$ cat src/rtl/vga_pkg.sv
// Shared VGA timing constants, scan-out state type and small timing helpers.
// Also imported by the FIFO writer side, so keep it free of scan-out internals.
package vga_pkg;

   // 640x480 @ 60 Hz defaults (pixel clock 25.175 MHz)
   localparam int H_VIS_DEF       = 640;
   localparam int H_FP_DEF        = 16;
   localparam int H_SYNC_DEF      = 96;
   localparam int H_BP_DEF        = 48;
   localparam int V_VIS_DEF       = 480;
   localparam int V_FP_DEF        = 10;
   localparam int V_SYNC_DEF      = 2;
   localparam int V_BP_DEF        = 33;
   localparam int START_LEVEL_DEF = 256;

   // Counter width covers 800 clocks per line and 525 lines per frame
   localparam int CNT_W   = 10;
   // Width of the FIFO fill-level port
   localparam int USEDW_W = 10;

   typedef enum logic [0:0] {
      WAIT_FILL = 1'b0,
      RUN       = 1'b1
   } state_t;

   // Undelayed timing derived straight from the counters
   typedef struct packed {
      logic hsync;    // active-low
      logic vsync;    // active-low
      logic visible;  // inside the active picture
      logic origin;   // counters sit at pixel (0,0)
   } timing_t;

   // True when cnt lies in the inclusive window [lo, hi]
   function automatic logic in_range(input logic [CNT_W-1:0] cnt,
                                     input int lo,
                                     input int hi);
      return (cnt >= CNT_W'(lo)) && (cnt <= CNT_W'(hi));
   endfunction

endpackage

$ cat src/rtl/vga_timing.sv
// Free-running horizontal/vertical counters and raw (undelayed) sync,
// visible-area and origin flags. Runs in every scan-out state.
module vga_timing
   import vga_pkg::*;
#(
   parameter int H_VIS  = H_VIS_DEF,
   parameter int H_FP   = H_FP_DEF,
   parameter int H_SYNC = H_SYNC_DEF,
   parameter int H_BP   = H_BP_DEF,
   parameter int V_VIS  = V_VIS_DEF,
   parameter int V_FP   = V_FP_DEF,
   parameter int V_SYNC = V_SYNC_DEF,
   parameter int V_BP   = V_BP_DEF
)(
   input  logic    clock,
   input  logic    reset,
   output timing_t raw_o,
   output logic    frame_end_o
);

   localparam int H_TOTAL = H_VIS + H_FP + H_SYNC + H_BP;
   localparam int V_TOTAL = V_VIS + V_FP + V_SYNC + V_BP;

   logic [CNT_W-1:0] h_cnt_q;
   logic [CNT_W-1:0] h_cnt_d;
   logic [CNT_W-1:0] v_cnt_q;
   logic [CNT_W-1:0] v_cnt_d;
   logic             h_last_s;
   logic             v_last_s;

   assign h_last_s = (h_cnt_q == CNT_W'(H_TOTAL - 1));
   assign v_last_s = (v_cnt_q == CNT_W'(V_TOTAL - 1));

   // Next count: h wraps at end of line, v advances once per h wrap
   always_comb begin
      h_cnt_d = h_cnt_q;
      v_cnt_d = v_cnt_q;
      if (h_last_s) begin
         h_cnt_d = '0;
         if (v_last_s) begin
            v_cnt_d = '0;
         end else begin
            v_cnt_d = v_cnt_q + CNT_W'(1);
         end
      end else begin
         h_cnt_d = h_cnt_q + CNT_W'(1);
      end
   end

   // Counter registers, restart at (0,0) on reset
   always_ff @(posedge clock or posedge reset) begin
      if (reset) begin
         h_cnt_q <= '0;
         v_cnt_q <= '0;
      end else begin
         h_cnt_q <= h_cnt_d;
         v_cnt_q <= v_cnt_d;
      end
   end

   assign raw_o.hsync   = !in_range(h_cnt_q, H_VIS + H_FP, H_VIS + H_FP + H_SYNC - 1);
   assign raw_o.vsync   = !in_range(v_cnt_q, V_VIS + V_FP, V_VIS + V_FP + V_SYNC - 1);
   assign raw_o.visible = (h_cnt_q < CNT_W'(H_VIS)) && (v_cnt_q < CNT_W'(V_VIS));
   assign raw_o.origin  = (h_cnt_q == '0) && (v_cnt_q == '0);
   assign frame_end_o   = h_last_s && v_last_s;

endmodule

$ cat src/rtl/vga_scanout.sv
// VGA scan-out: pulls pixels from a non-showahead FIFO and drives the pins.
// Reads start only at a frame boundary once the FIFO holds START_LEVEL words;
// all pin outputs trail the counters by exactly one clock so they line up
// with the FIFO read data.
module vga_scanout
   import vga_pkg::*;
#(
   parameter int START_LEVEL = START_LEVEL_DEF,
   parameter int H_VIS       = H_VIS_DEF,
   parameter int H_FP        = H_FP_DEF,
   parameter int H_SYNC      = H_SYNC_DEF,
   parameter int H_BP        = H_BP_DEF,
   parameter int V_VIS       = V_VIS_DEF,
   parameter int V_FP        = V_FP_DEF,
   parameter int V_SYNC      = V_SYNC_DEF,
   parameter int V_BP        = V_BP_DEF
)(
   input  logic               clock,
   input  logic               reset,
   input  logic [23:0]        q,
   input  logic               rdempty,
   input  logic [USEDW_W-1:0] rdusedw,
   output logic               rdreq,
   output logic               hsync,
   output logic               vsync,
   output logic               blank_n,
   output logic [7:0]         red,
   output logic [7:0]         green,
   output logic [7:0]         blue,
   output logic               frame_start,
   output logic               underflow
);

   timing_t raw_s;
   logic    frame_end_s;
   logic    fill_ok_s;
   logic    rdreq_s;
   state_t  state_q;
   logic    underflow_q;
   logic    hsync_q;
   logic    vsync_q;
   logic    blank_n_q;
   logic    frame_start_q;
   logic    rd_q;

   vga_timing #(
      .H_VIS  (H_VIS),
      .H_FP   (H_FP),
      .H_SYNC (H_SYNC),
      .H_BP   (H_BP),
      .V_VIS  (V_VIS),
      .V_FP   (V_FP),
      .V_SYNC (V_SYNC),
      .V_BP   (V_BP)
   ) u_timing (
      .clock       (clock),
      .reset       (reset),
      .raw_o       (raw_s),
      .frame_end_o (frame_end_s)
   );

   assign fill_ok_s = (rdusedw >= USEDW_W'(START_LEVEL));

   // A read is issued only for a visible pixel in RUN with data available;
   // an empty FIFO just skips that pixel.
   assign rdreq_s = (state_q == RUN) && raw_s.visible && !rdempty;
   assign rdreq   = rdreq_s;

   // Scan-out FSM: wait for a primed FIFO at the last pixel of a frame, then
   // stay in RUN until reset; underflow latches until reset.
   always_ff @(posedge clock or posedge reset) begin
      if (reset) begin
         state_q     <= WAIT_FILL;
         underflow_q <= 1'b0;
      end else begin
         case (state_q)
            WAIT_FILL: begin
               if (frame_end_s && fill_ok_s) begin
                  state_q <= RUN;
               end else begin
                  state_q <= WAIT_FILL;
               end
            end
            RUN:     state_q <= RUN;
            default: state_q <= WAIT_FILL;
         endcase
         if ((state_q == RUN) && raw_s.visible && rdempty) begin
            underflow_q <= 1'b1;
         end else begin
            underflow_q <= underflow_q;
         end
      end
   end

   // One-clock delay stage so sync/blank/frame_start line up with q
   always_ff @(posedge clock or posedge reset) begin
      if (reset) begin
         hsync_q       <= 1'b1;
         vsync_q       <= 1'b1;
         blank_n_q     <= 1'b0;
         frame_start_q <= 1'b0;
         rd_q          <= 1'b0;
      end else begin
         hsync_q       <= raw_s.hsync;
         vsync_q       <= raw_s.vsync;
         blank_n_q     <= raw_s.visible;
         frame_start_q <= raw_s.origin;
         rd_q          <= rdreq_s;
      end
   end

   // Colour passes through only when last cycle's read delivered q;
   // skipped, blanked and pre-RUN pixels are black.
   always_comb begin
      if (rd_q) begin
         red   = q[23:16];
         green = q[15:8];
         blue  = q[7:0];
      end else begin
         red   = 8'd0;
         green = 8'd0;
         blue  = 8'd0;
      end
   end

   assign hsync       = hsync_q;
   assign vsync       = vsync_q;
   assign blank_n     = blank_n_q;
   assign frame_start = frame_start_q;
   assign underflow   = underflow_q;

endmodule

$ cat config.mk
export PLATFORM = ihp-sg13g2
export DESIGN_NAME = vga_scanout
export DESIGN_NICKNAME = d
export VERILOG_FILES = /design/src/rtl/vga_pkg.sv /design/src/rtl/vga_timing.sv /design/src/rtl/vga_scanout.sv
export SDC_FILE = /design/constraint.sdc
export NUM_CORES = 1
export LEC_CHECK = 0
export BUFFER_PORTS_ARGS = -buffer_cell sg13g2_buf_2
export CAP_MARGIN = 20
export CORE_MARGIN = 20
export CORE_UTILIZATION = 44
export DETAILED_ROUTE_END_ITERATION = 8
export PLACE_DENSITY = 0.74
export SLEW_MARGIN = 10
export SYNTH_ARGS = -nofsm -noshare
export SYNTH_HDL_FRONTEND = slang
export SYNTH_SLANG_ARGS = --single-unit
export TNS_END_PERCENT = 10
$ cat constraint.sdc
create_clock -name clock -period 1.01 [get_ports clock]
set_input_delay 0.0505 -clock clock [delete_from_list [all_inputs] [get_ports clock]]
set_output_delay 0.0505 -clock clock [all_outputs]
set_load 0.05 [all_outputs]
==> flow_summary.ini, run 1 <==
[clock_tree]
numCtsBuffers = 5
root_buffer = buf_4
htreeDepth = 2
cts_buffer_depth = 2
cts_tree = done
cts_sinks = 27
clk_latency_ps = 200
clk_pin_slew_worst_paths_ps = 50

[critical_path]
worstSetupStartpointType = flop
crit_path_end_kind = output pin
crit_required_ps = 960
cp.arrival_ps = 1000
rr_endpoint = u_timing.v_cnt_q[2]
slowest_delay_ps = 190
rrSetupSlack_ps = -30
reg2reg_from = u_timing.v_cnt_q[6]
rr_worst_depth = 6
slowest_stage = dfrbpq_2
crit_fanout = 8
crit_path_cell_trace = buf_4 -> o21ai_1 -> and3_1 -> nand2_2 -> nor2_2 -> buf_8
crit_type = flop to output pin

[placement]
hpwl_um = 5180
dpl.cell_count = 248
dp_worst_setup_slack_ps = -16.5
io_buffer_count = 58
place_area_sq_um = 3410
gp_congestion = 0.676

[yosys]
synth_commonest_cells = 30 x and2_1, 27 x dfrbpq_1, 10 x xnor2_1
syn_area_sq_um = 2660
synthTopCellsByArea = dfrbpq_1 50%, and2_1 10%, xnor2_1 5.5%
synth_area_per_cell_sq_um = 16.9
yosysWarnings = 1
synth_most_common_cell = and2_1
synth_ff_type = dfrbpq_1
synthCells = 157
synth_fp_nets = 194
synth_top_area_share_pct = 49.7
synth.largest_area_cell = dfrbpq_1
synth-seq-area-share_pct = 49.7
ys_types = 31
synth-seq-cells = 27

[die]
core_area_sq_um = 5550
die_y_um = 118
die-area_sq_um = 13900
ios = 67
die_w_um = 118
taps = 0
start_util_pct = 47.9
row_count = 19

[sta]
period_needed_ps = 1050
rsz0062_at_grt = yes
setup_slack_ps = -43.6
fin_crit_sh_pct = 104
relSlewSlack_pct = 90.9
hold_violations = 0
fin_tns_setup_ps = -104
worst_slew_pin_slew_ps = 229
skew_ps = 3.02
max_freq_mhz = 949
finalMaxSlewViolations = 0
setup_violations = 5
drv_fanout = 0

[min_path]
hold_class = input port to flop
worstHoldEndpoint = state_q
min_path_cells = 3
worstHoldStart = rdusedw[9]

[finish]
fin_cells = 264
n_antenna_cell = 0
finalNetCount = 302
area_growth_pct = 36.6
final_cell_area_sq_um = 3630
drive_above_1_share_pct = 33.3

[global_route]
globalRoutemetal4Util_pct = 0
antenna_found_initial = 0
grt_pass1_wl_um = 9740
track_usage_pct = 6.24
gr-total-overflow = 0
first_global_vias = 1506
grt_max_degree = 9
grt.busiest_layer = Metal2
metal2_usage_pct = 14.3
use_metal3_pct = 11.0

[run_status]
violations = setup timing
status = finished with violations

[run]
drv_cap = 0

[power_and_ir_drop]
powerDensity_nw_per_um2 = 516
irDropWorstVdd_mv = 3.10
power_mw = 1.88
power_leakage_nw = 139

[route]
vias_per_cell = 5.62
drt_iter0_markers = 106
drtPass1Iterations = 4
postRouteAntennaNets = 0
vias = 1483
drc = 0
routed_wl_um = 6300
wl_per_cell_um = 23.9
## metal layers
metal   vias up  routed length (um)
Metal2      668                2960
Metal4        0                 128
Metal5        -                   0
Metal1      787                   -
Metal3       28                3210
## cells by family after synthesis
logic type      Yosys count  synth area share [%]
simple gates             88                  33.4
buf+inv                  12                  3.62
compound gates           18                  6.68
xor+xnor                 12                  6.55
flops                    27                  49.7
## cell type report
type                       count  area, sq um
fill                         304         1920
sequential                    27         1330
multi-input combinational    118         1260
timing repair buffer         105          922
clock buffer                   5         72.6
inverter                       8         43.5
clock inverter                 1         5.44
## flip-flops by register name (all words and copies together) (netlist names)
signal	count
rd_q	1
underflow	1
blank_n	1
vsync	1
u_timing.v_cnt_q	10
u_timing.h_cnt_q	10
state_q	1
hsync	1
frame_start	1
## power breakdown
part           switching, mW  total [mW]  internal [mW]
Clock                  0.214       0.400          0.186
Combinational         0.0225      0.0544         0.0319
Sequential                 0        1.42           1.42
Total                  0.237        1.88           1.64
## worst max-delay path: cells and delay by family, from the launching register on
| family | cells | cell delay [ps] |
|---|---|---|
| DFF | 1 | 190 |
| buffers and inverters | 2 | 190 |
| AOI/OAI and AO/OA | 1 | 110 |
| and+or+nand+nor | 3 | 310 |
## through the flow
step | hold slack [ps] | utilization, %
2_1_floorplan | 161 | -
3_3_place_gp | 185 | 61.4
3_5_place_dp | 190 | 61.4
4_1_cts | -13.2 | 64.6
5_1_grt | 119 | 65.5
6_report | 117 | 65.5
## worst max path at each step
stage	start	cells after the start	to
2_1_floorplan	u_timing.h_cnt_q[0]	4	u_timing.v_cnt_q[8]
3_3_place_gp	u_timing.h_cnt_q[1]	4	u_timing.v_cnt_q[8]
3_5_place_dp	u_timing.h_cnt_q[1]	4	u_timing.v_cnt_q[8]
4_1_cts	u_timing.v_cnt_q[6]	7	rdreq
5_1_grt	u_timing.v_cnt_q[6]	6	u_timing.v_cnt_q[2]
6_report	u_timing.h_cnt_q[8]	6	rdreq
## what timing repair did
action	CTS	global route
setup buffers	6	3
resized for setup	12	7
endpoints found under the setup margin	7	16
pin swaps	9	5
hold endpoints to repair	1	1
## cell usage in the layout (no fill, tap or decap), types with 6 or more instances in the layout
master	Yosys	final
buf_2	0	61
buf_1	2	40
and2_1	30	30
dfrbpq_1	27	21
xnor2_1	10	10
inv_1	8	9
o21ai_1	9	9
nand3_1	8	8
nand2_1	9	7
nand4_1	6	6
nor4_1	6	6
a21oi_1	6	6
buf_4	1	6
dfrbpq_2	0	6
Power figures use the tool's default switching activity.
==> run 2: changes to the inputs <==
Settings changed: BUFFER_PORTS_ARGS -buffer_cell sg13g2_buf_2 to -buffer_cell sg13g2_buf_1.
==> flow_summary.ini, run 2 (synthesis results as in run 1) <==
[run_status]
status = finished with violations
violations = setup timing

[clock_tree]
clk_latency_ps = 190
clk_pin_slew_worst_paths_ps = 50
cts_sinks = 27
cts_buffer_depth = 2
htreeDepth = 2
cts_tree = done
numCtsBuffers = 5
root_buffer = buf_4

[critical_path]
cp.arrival_ps = 1090
rrSetupSlack_ps = -10
worstSetupStartpointType = flop
crit_fanout = 3
rr_endpoint = u_timing.v_cnt_q[9]
crit_type = flop to flop
slowest_stage = dfrbpq_2
reg2reg_from = u_timing.v_cnt_q[5]
rr_worst_depth = 7
slowest_delay_ps = 200
crit_path_end_kind = flop
crit_path_cell_trace = buf_2 -> nand4_1 -> buf_2 -> buf_1 -> o21ai_1 -> o21ai_1 -> nor3_1
crit_required_ps = 1070

[route]
vias_per_cell = 5.31
drc = 0
metal2_length_um = 2640
wl_metal4_um = 112
postRouteAntennaNets = 0
drt_iter0_markers = 81
dr_wl_metal3_um = 3100
drtPass1Iterations = 4
vias = 1435
wl_per_cell_um = 21.7
routed_wl_um = 5850

[placement]
gp_congestion = 0.649
hpwl_um = 4850
io_buffer_count = 58
dp_worst_setup_slack_ps = -22.2

[power_and_ir_drop]
clkPwrFrac_pct = 21.4
intPower_mw = 1.63
pwr-share-seq_pct = 76.4
power_leakage_nw = 143
power.switching_uw = 233
irDropWorstVdd_mv = 5.01
switching_share_pct = 12.5
powerDensity_nw_per_um2 = 523
power_frac_comb_pct = 2.2

[global_route]
grt_pass1_wl_um = 9050
antenna_found_initial = 0
track_usage_pct = 5.84
grt_max_degree = 9
gr-total-overflow = 0
first_global_vias = 1455

[min_path]
min_path_cells = 2
worstHoldStart = rdempty
worstHoldEndpoint = rd_q
hold_class = input port to flop

[finish]
final_common_cell = buf_1
final_cell_mix = 102 x buf_1, 30 x and2_1, 23 x dfrbpq_1, 10 x xnor2_1, 9 x o21ai_1
drive_above_1_share_pct = 11.5
n_antenna_cell = 0
top_regs = u_timing.h_cnt_q (10), u_timing.v_cnt_q (10)
finalNetCount = 308
area_growth_pct = 33.7

[sta]
rsz0062_at_grt = yes
hold_violations = 0
setup_violations = 2
whs_ps = 14.1
setup_slack_ps = -14.3
worst_slew_pin_slew_ps = 243
drv_fanout = 0
fin_crit_sh_pct = 101
max_freq_mhz = 976
period_needed_ps = 1020
relSlewSlack_pct = 90.3
finalMaxSlewViolations = 0
skew_ps = 3.42

[run]
drv_cap = 0

[die]
core_area_sq_um = 5550
die_w_um = 118
die_y_um = 118
row_count = 19
ios = 67
start_util_pct = 47.9
taps = 0
die-area_sq_um = 13900
## run 2: changes by cell type in the layout (fill, tap and decap cells not counted), sizes merged
| cell | previous run | this run |
|---|---|---|
| buf | 109 | 116 |
| dlygate4sd3 | 1 | 0 |
## run 2: layer usage
layer / up-vias / global-route usage [%] / part of all wire [%]
Metal5: - / 0 / 0
Metal2: 610 / 13.2 / 45
Metal4: 0 / 0 / 1.9
Metal1: 798 / - / -
Metal3: 27 / 10.5 / 53
## run 2: timing repair
item,CTS,global route
setup buffers,6,4
pin swaps,9,10
endpoints found under the setup margin,5,15
resized for setup,5,12
hold buffers,0,0
endpoints found under the hold margin,0,0
## run 2: worst max path at each step
stage / startpoint / end / slack, ps / depth (start not counted)
after global placement: u_timing.h_cnt_q[6] / u_timing.v_cnt_q[8] / 2 / 4
after floorplan: u_timing.h_cnt_q[0] / u_timing.v_cnt_q[8] / -3 / 4
after CTS: u_timing.v_cnt_q[6] / rdreq / -8 / 6
after global routing: u_timing.v_cnt_q[5] / u_timing.v_cnt_q[9] / -80 / 7
final: u_timing.v_cnt_q[5] / u_timing.v_cnt_q[9] / -10 / 7
after detailed placement: u_timing.h_cnt_q[0] / u_timing.v_cnt_q[8] / -20 / 4
## run 2: worst max-delay path: cells and delay by family, from the launching register on
kind / cells / cell delay [ps]
buffers and inverters: 3 / 280
AO/OA/AOI/OAI: 2 / 150
flip-flops: 1 / 200
AND/OR/NAND/NOR: 2 / 270
## run 2: stage by stage
step / utilization (%) / area, sq um / total power, mW / instances / setup TNS, ps
3_5_place_dp: 60.8 / 3370 / 1.48 / 255 / -56.5
6_report: 64.1 / 3560 / 1.86 / 270 / -22.3
3_3_place_gp: 60.8 / 3370 / 1.48 / 255 / 0
4_1_cts: 63.0 / 3500 / 1.87 / 266 / -9.05
5_1_grt: 64.1 / 3560 / 1.91 / 270 / -714
2_1_floorplan: - / 2660 / 1.45 / 157 / -2.71
## run 2: power groups by stage
| stage | combinational (mW) | clock [mW] | sequential, mW |
|---|---|---|---|
| CTS | 0.0420 | 0.408 | 1.42 |
| detailed placement | 0.0417 | 0 | 1.44 |
| finish | 0.0413 | 0.397 | 1.42 |
| global placement | 0.0403 | 0 | 1.44 |
| global route | 0.0461 | 0.445 | 1.42 |
| floorplan | 0.0108 | 0 | 1.44 |
## run 2: area by class of cell
class / count / area, sq um
clock buffer: 5 / 72.6
clock inverter: 1 / 5.44
fill: 289 / 1990
inverter: 8 / 45.4
multi-input combinational: 118 / 1260
sequential: 27 / 1330
timing repair buffer: 111 / 842
==> run 3: changes to the inputs <==
Settings changed: ABC_AREA set to 1, CORE_UTILIZATION 44 to 45, PLACE_DENSITY 0.74 to 0.75.
==> flow_summary.ini, run 3 <==
[run_status]
status = finished with violations
violations = setup timing

[global_route]
first_global_vias = 1403
antenna_found_initial = 0
gr-total-overflow = 0
grt_pass1_wl_um = 8570
grt_max_degree = 9
track_usage_pct = 5.54

[die]
row_count = 19
die_y_um = 117
die-area_sq_um = 13800
taps = 0
ios = 67
start_util_pct = 48.7
die_w_um = 117
core_area_sq_um = 5520

[route]
drtPass1Iterations = 4
dr_wl_metal3_um = 2500
wl_per_cell_um = 18.7
top_layer_used = Metal4
postRouteAntennaNets = 0
drt_iter0_markers = 54
vias_per_cell = 4.91
vias = 1425
drc = 0
wl_metal4_um = 116
metal2_length_um = 2800
routed_wl_um = 5410

[yosys]
synthXorXnorAreaFrac_pct = 3.24
syn_area_sq_um = 2690
synth_compound_area_share_pct = 5.06
synthMuxAreaShare_pct = 0
synth_top_area_share_pct = 49.2
synth-seq-cells = 27
ys_types = 21
synth_ff_type = dfrbpq_1
synth_comb_area_leader = simple AND/OR/NAND/NOR gates
synth_area_per_cell_sq_um = 13.3
synth-seq-area-share_pct = 49.2
synthCells = 202
yosysWarnings = 1
synth_fp_nets = 239
synth.largest_area_cell = dfrbpq_1
synth-simple-area-share_pct = 30.0
synthTopCellsByArea = dfrbpq_1 49%, nand2_1 12%, inv_1 11%
synth_most_common_cell = inv_1
synth_commonest_cells = 52 x inv_1, 43 x nand2_1, 27 x dfrbpq_1

[power_and_ir_drop]
power_leakage_nw = 148
powerDensity_nw_per_um2 = 580
power_mw = 2.00
irDropWorstVdd_mv = 8.92

[sta]
setup_slack_ps = -8.58
finalMaxSlewViolations = 0
fin_crit_sh_pct = 101
relSlewSlack_pct = 90.7
hold_violations = 0
period_needed_ps = 1020
fin_tns_setup_ps = -8.58
max_freq_mhz = 982
worst_slew_pin_slew_ps = 232
setup_violations = 1
drv_fanout = 0
whs_ps = 11.7
skew_ps = 2.76
rsz0062_at_grt = yes

[clock_tree]
cts_sinks = 27
clk_pin_slew_worst_paths_ps = 50
cts_tree = done
root_buffer = buf_4
clk_latency_ps = 200
numCtsBuffers = 5
htreeDepth = 2
cts_buffer_depth = 2

[finish]
final_cell_mix = 75 x buf_1, 51 x inv_1, 39 x nand2_1, 19 x dfrbpq_1, 12 x nor2_1
finalNetCount = 328
n_antenna_cell = 0
area_growth_pct = 28.2
final_common_cell = buf_1
drive_above_1_share_pct = 14.8
top_regs = u_timing.h_cnt_q (10), u_timing.v_cnt_q (10)

[critical_path]
crit_required_ps = 960
cp.arrival_ps = 970
worstSetupStartpointType = flop
crit_path_end_kind = output pin
crit_type = flop to output pin
crit_fanout = 5

[run]
drv_cap = 0

[placement]
io_buffer_count = 58
dp_worst_setup_slack_ps = -37.2
gp_congestion = 0.577
hpwl_um = 4540

[min_path]
hold_class = input port to flop
## run 3: cell count changes after synthesis, moves of 4 or more
cell      delta
nand3b_1     -4
nor2_1       +9
and2_1      -28
nand2_1     +34
inv_1       +44
xnor2_1      -4
nor4_1       -4
nor2b_1      +7
## run 3: metrics by stage
stage	utilization, %	cells	instance area (sq um)
CTS	60.7	285	3350
global placement	58.7	279	3240
global route	62.5	290	3450
detailed placement	58.7	279	3240
finish	62.5	290	3450
floorplan	-	202	2690
## run 3: routing by layer
metal / global-route usage, % / up-vias
Metal3: 9.52 / 30
Metal5: 0 / -
Metal1: - / 804
Metal2: 13.0 / 591
Metal4: 0 / 0
## run 3: final cells by class
cell class	count	area, sq um
multi-input cells	118	1060
clock buffers	5	72.6
repair buffers	86	673
fillers	293	2070
clock inverters	1	5.44
inverters	53	294
flip-flops and latches	27	1340
## run 3: kinds of logic (layout without fill, tap and decap cells)
kind of cell,Yosys count,count (layout)
flops,27,27
buf+inv,57,145
compound gates,15,15
simple gates,97,97
xor+xnor,6,6
## run 3: final timing paths
| check | start | endpoint | slack, ps | depth (start not counted) |
|---|---|---|---|---|
| worst max-delay path | u_timing.h_cnt_q[9] | rdreq | -9 | 7 |
| worst min-delay path | rdempty | rd_q | 10 | 2 |
| worst max register to register | u_timing.h_cnt_q[0] | u_timing.v_cnt_q[4] | 10 | 7 |
| worst min register to register | u_timing.h_cnt_q[0] | u_timing.h_cnt_q[0] | 260 | 1 |
| max in group asynchronous | reset | u_timing.v_cnt_q[3] | 550 | 3 |
| min in group asynchronous | reset | vsync | 170 | 2 |
## run 3: report_power, final
group / internal [mW] / total [mW] / switching [mW]
registers: 1.41 / 1.41 / 0.000883
clock network: 0.186 / 0.400 / 0.214
logic: 0.0493 / 0.187 / 0.137
total: 1.65 / 2.00 / 0.353
## run 3: what timing repair did
action,CTS,global route
pin swaps,0,5
gates resized for setup,8,23
setup buffers,0,5
hold buffers,0,0
hold endpoints to repair,0,0
endpoints found under the setup margin,4,13
## run 3: critical path: stages, from the launching register on
cell      delay (ps)
dfrbpq_2         200
buf_8             80
a21oi_1           70
and2_1            90
and2_2           100
nand2_2           50
nor2_2            80
buf_8            100
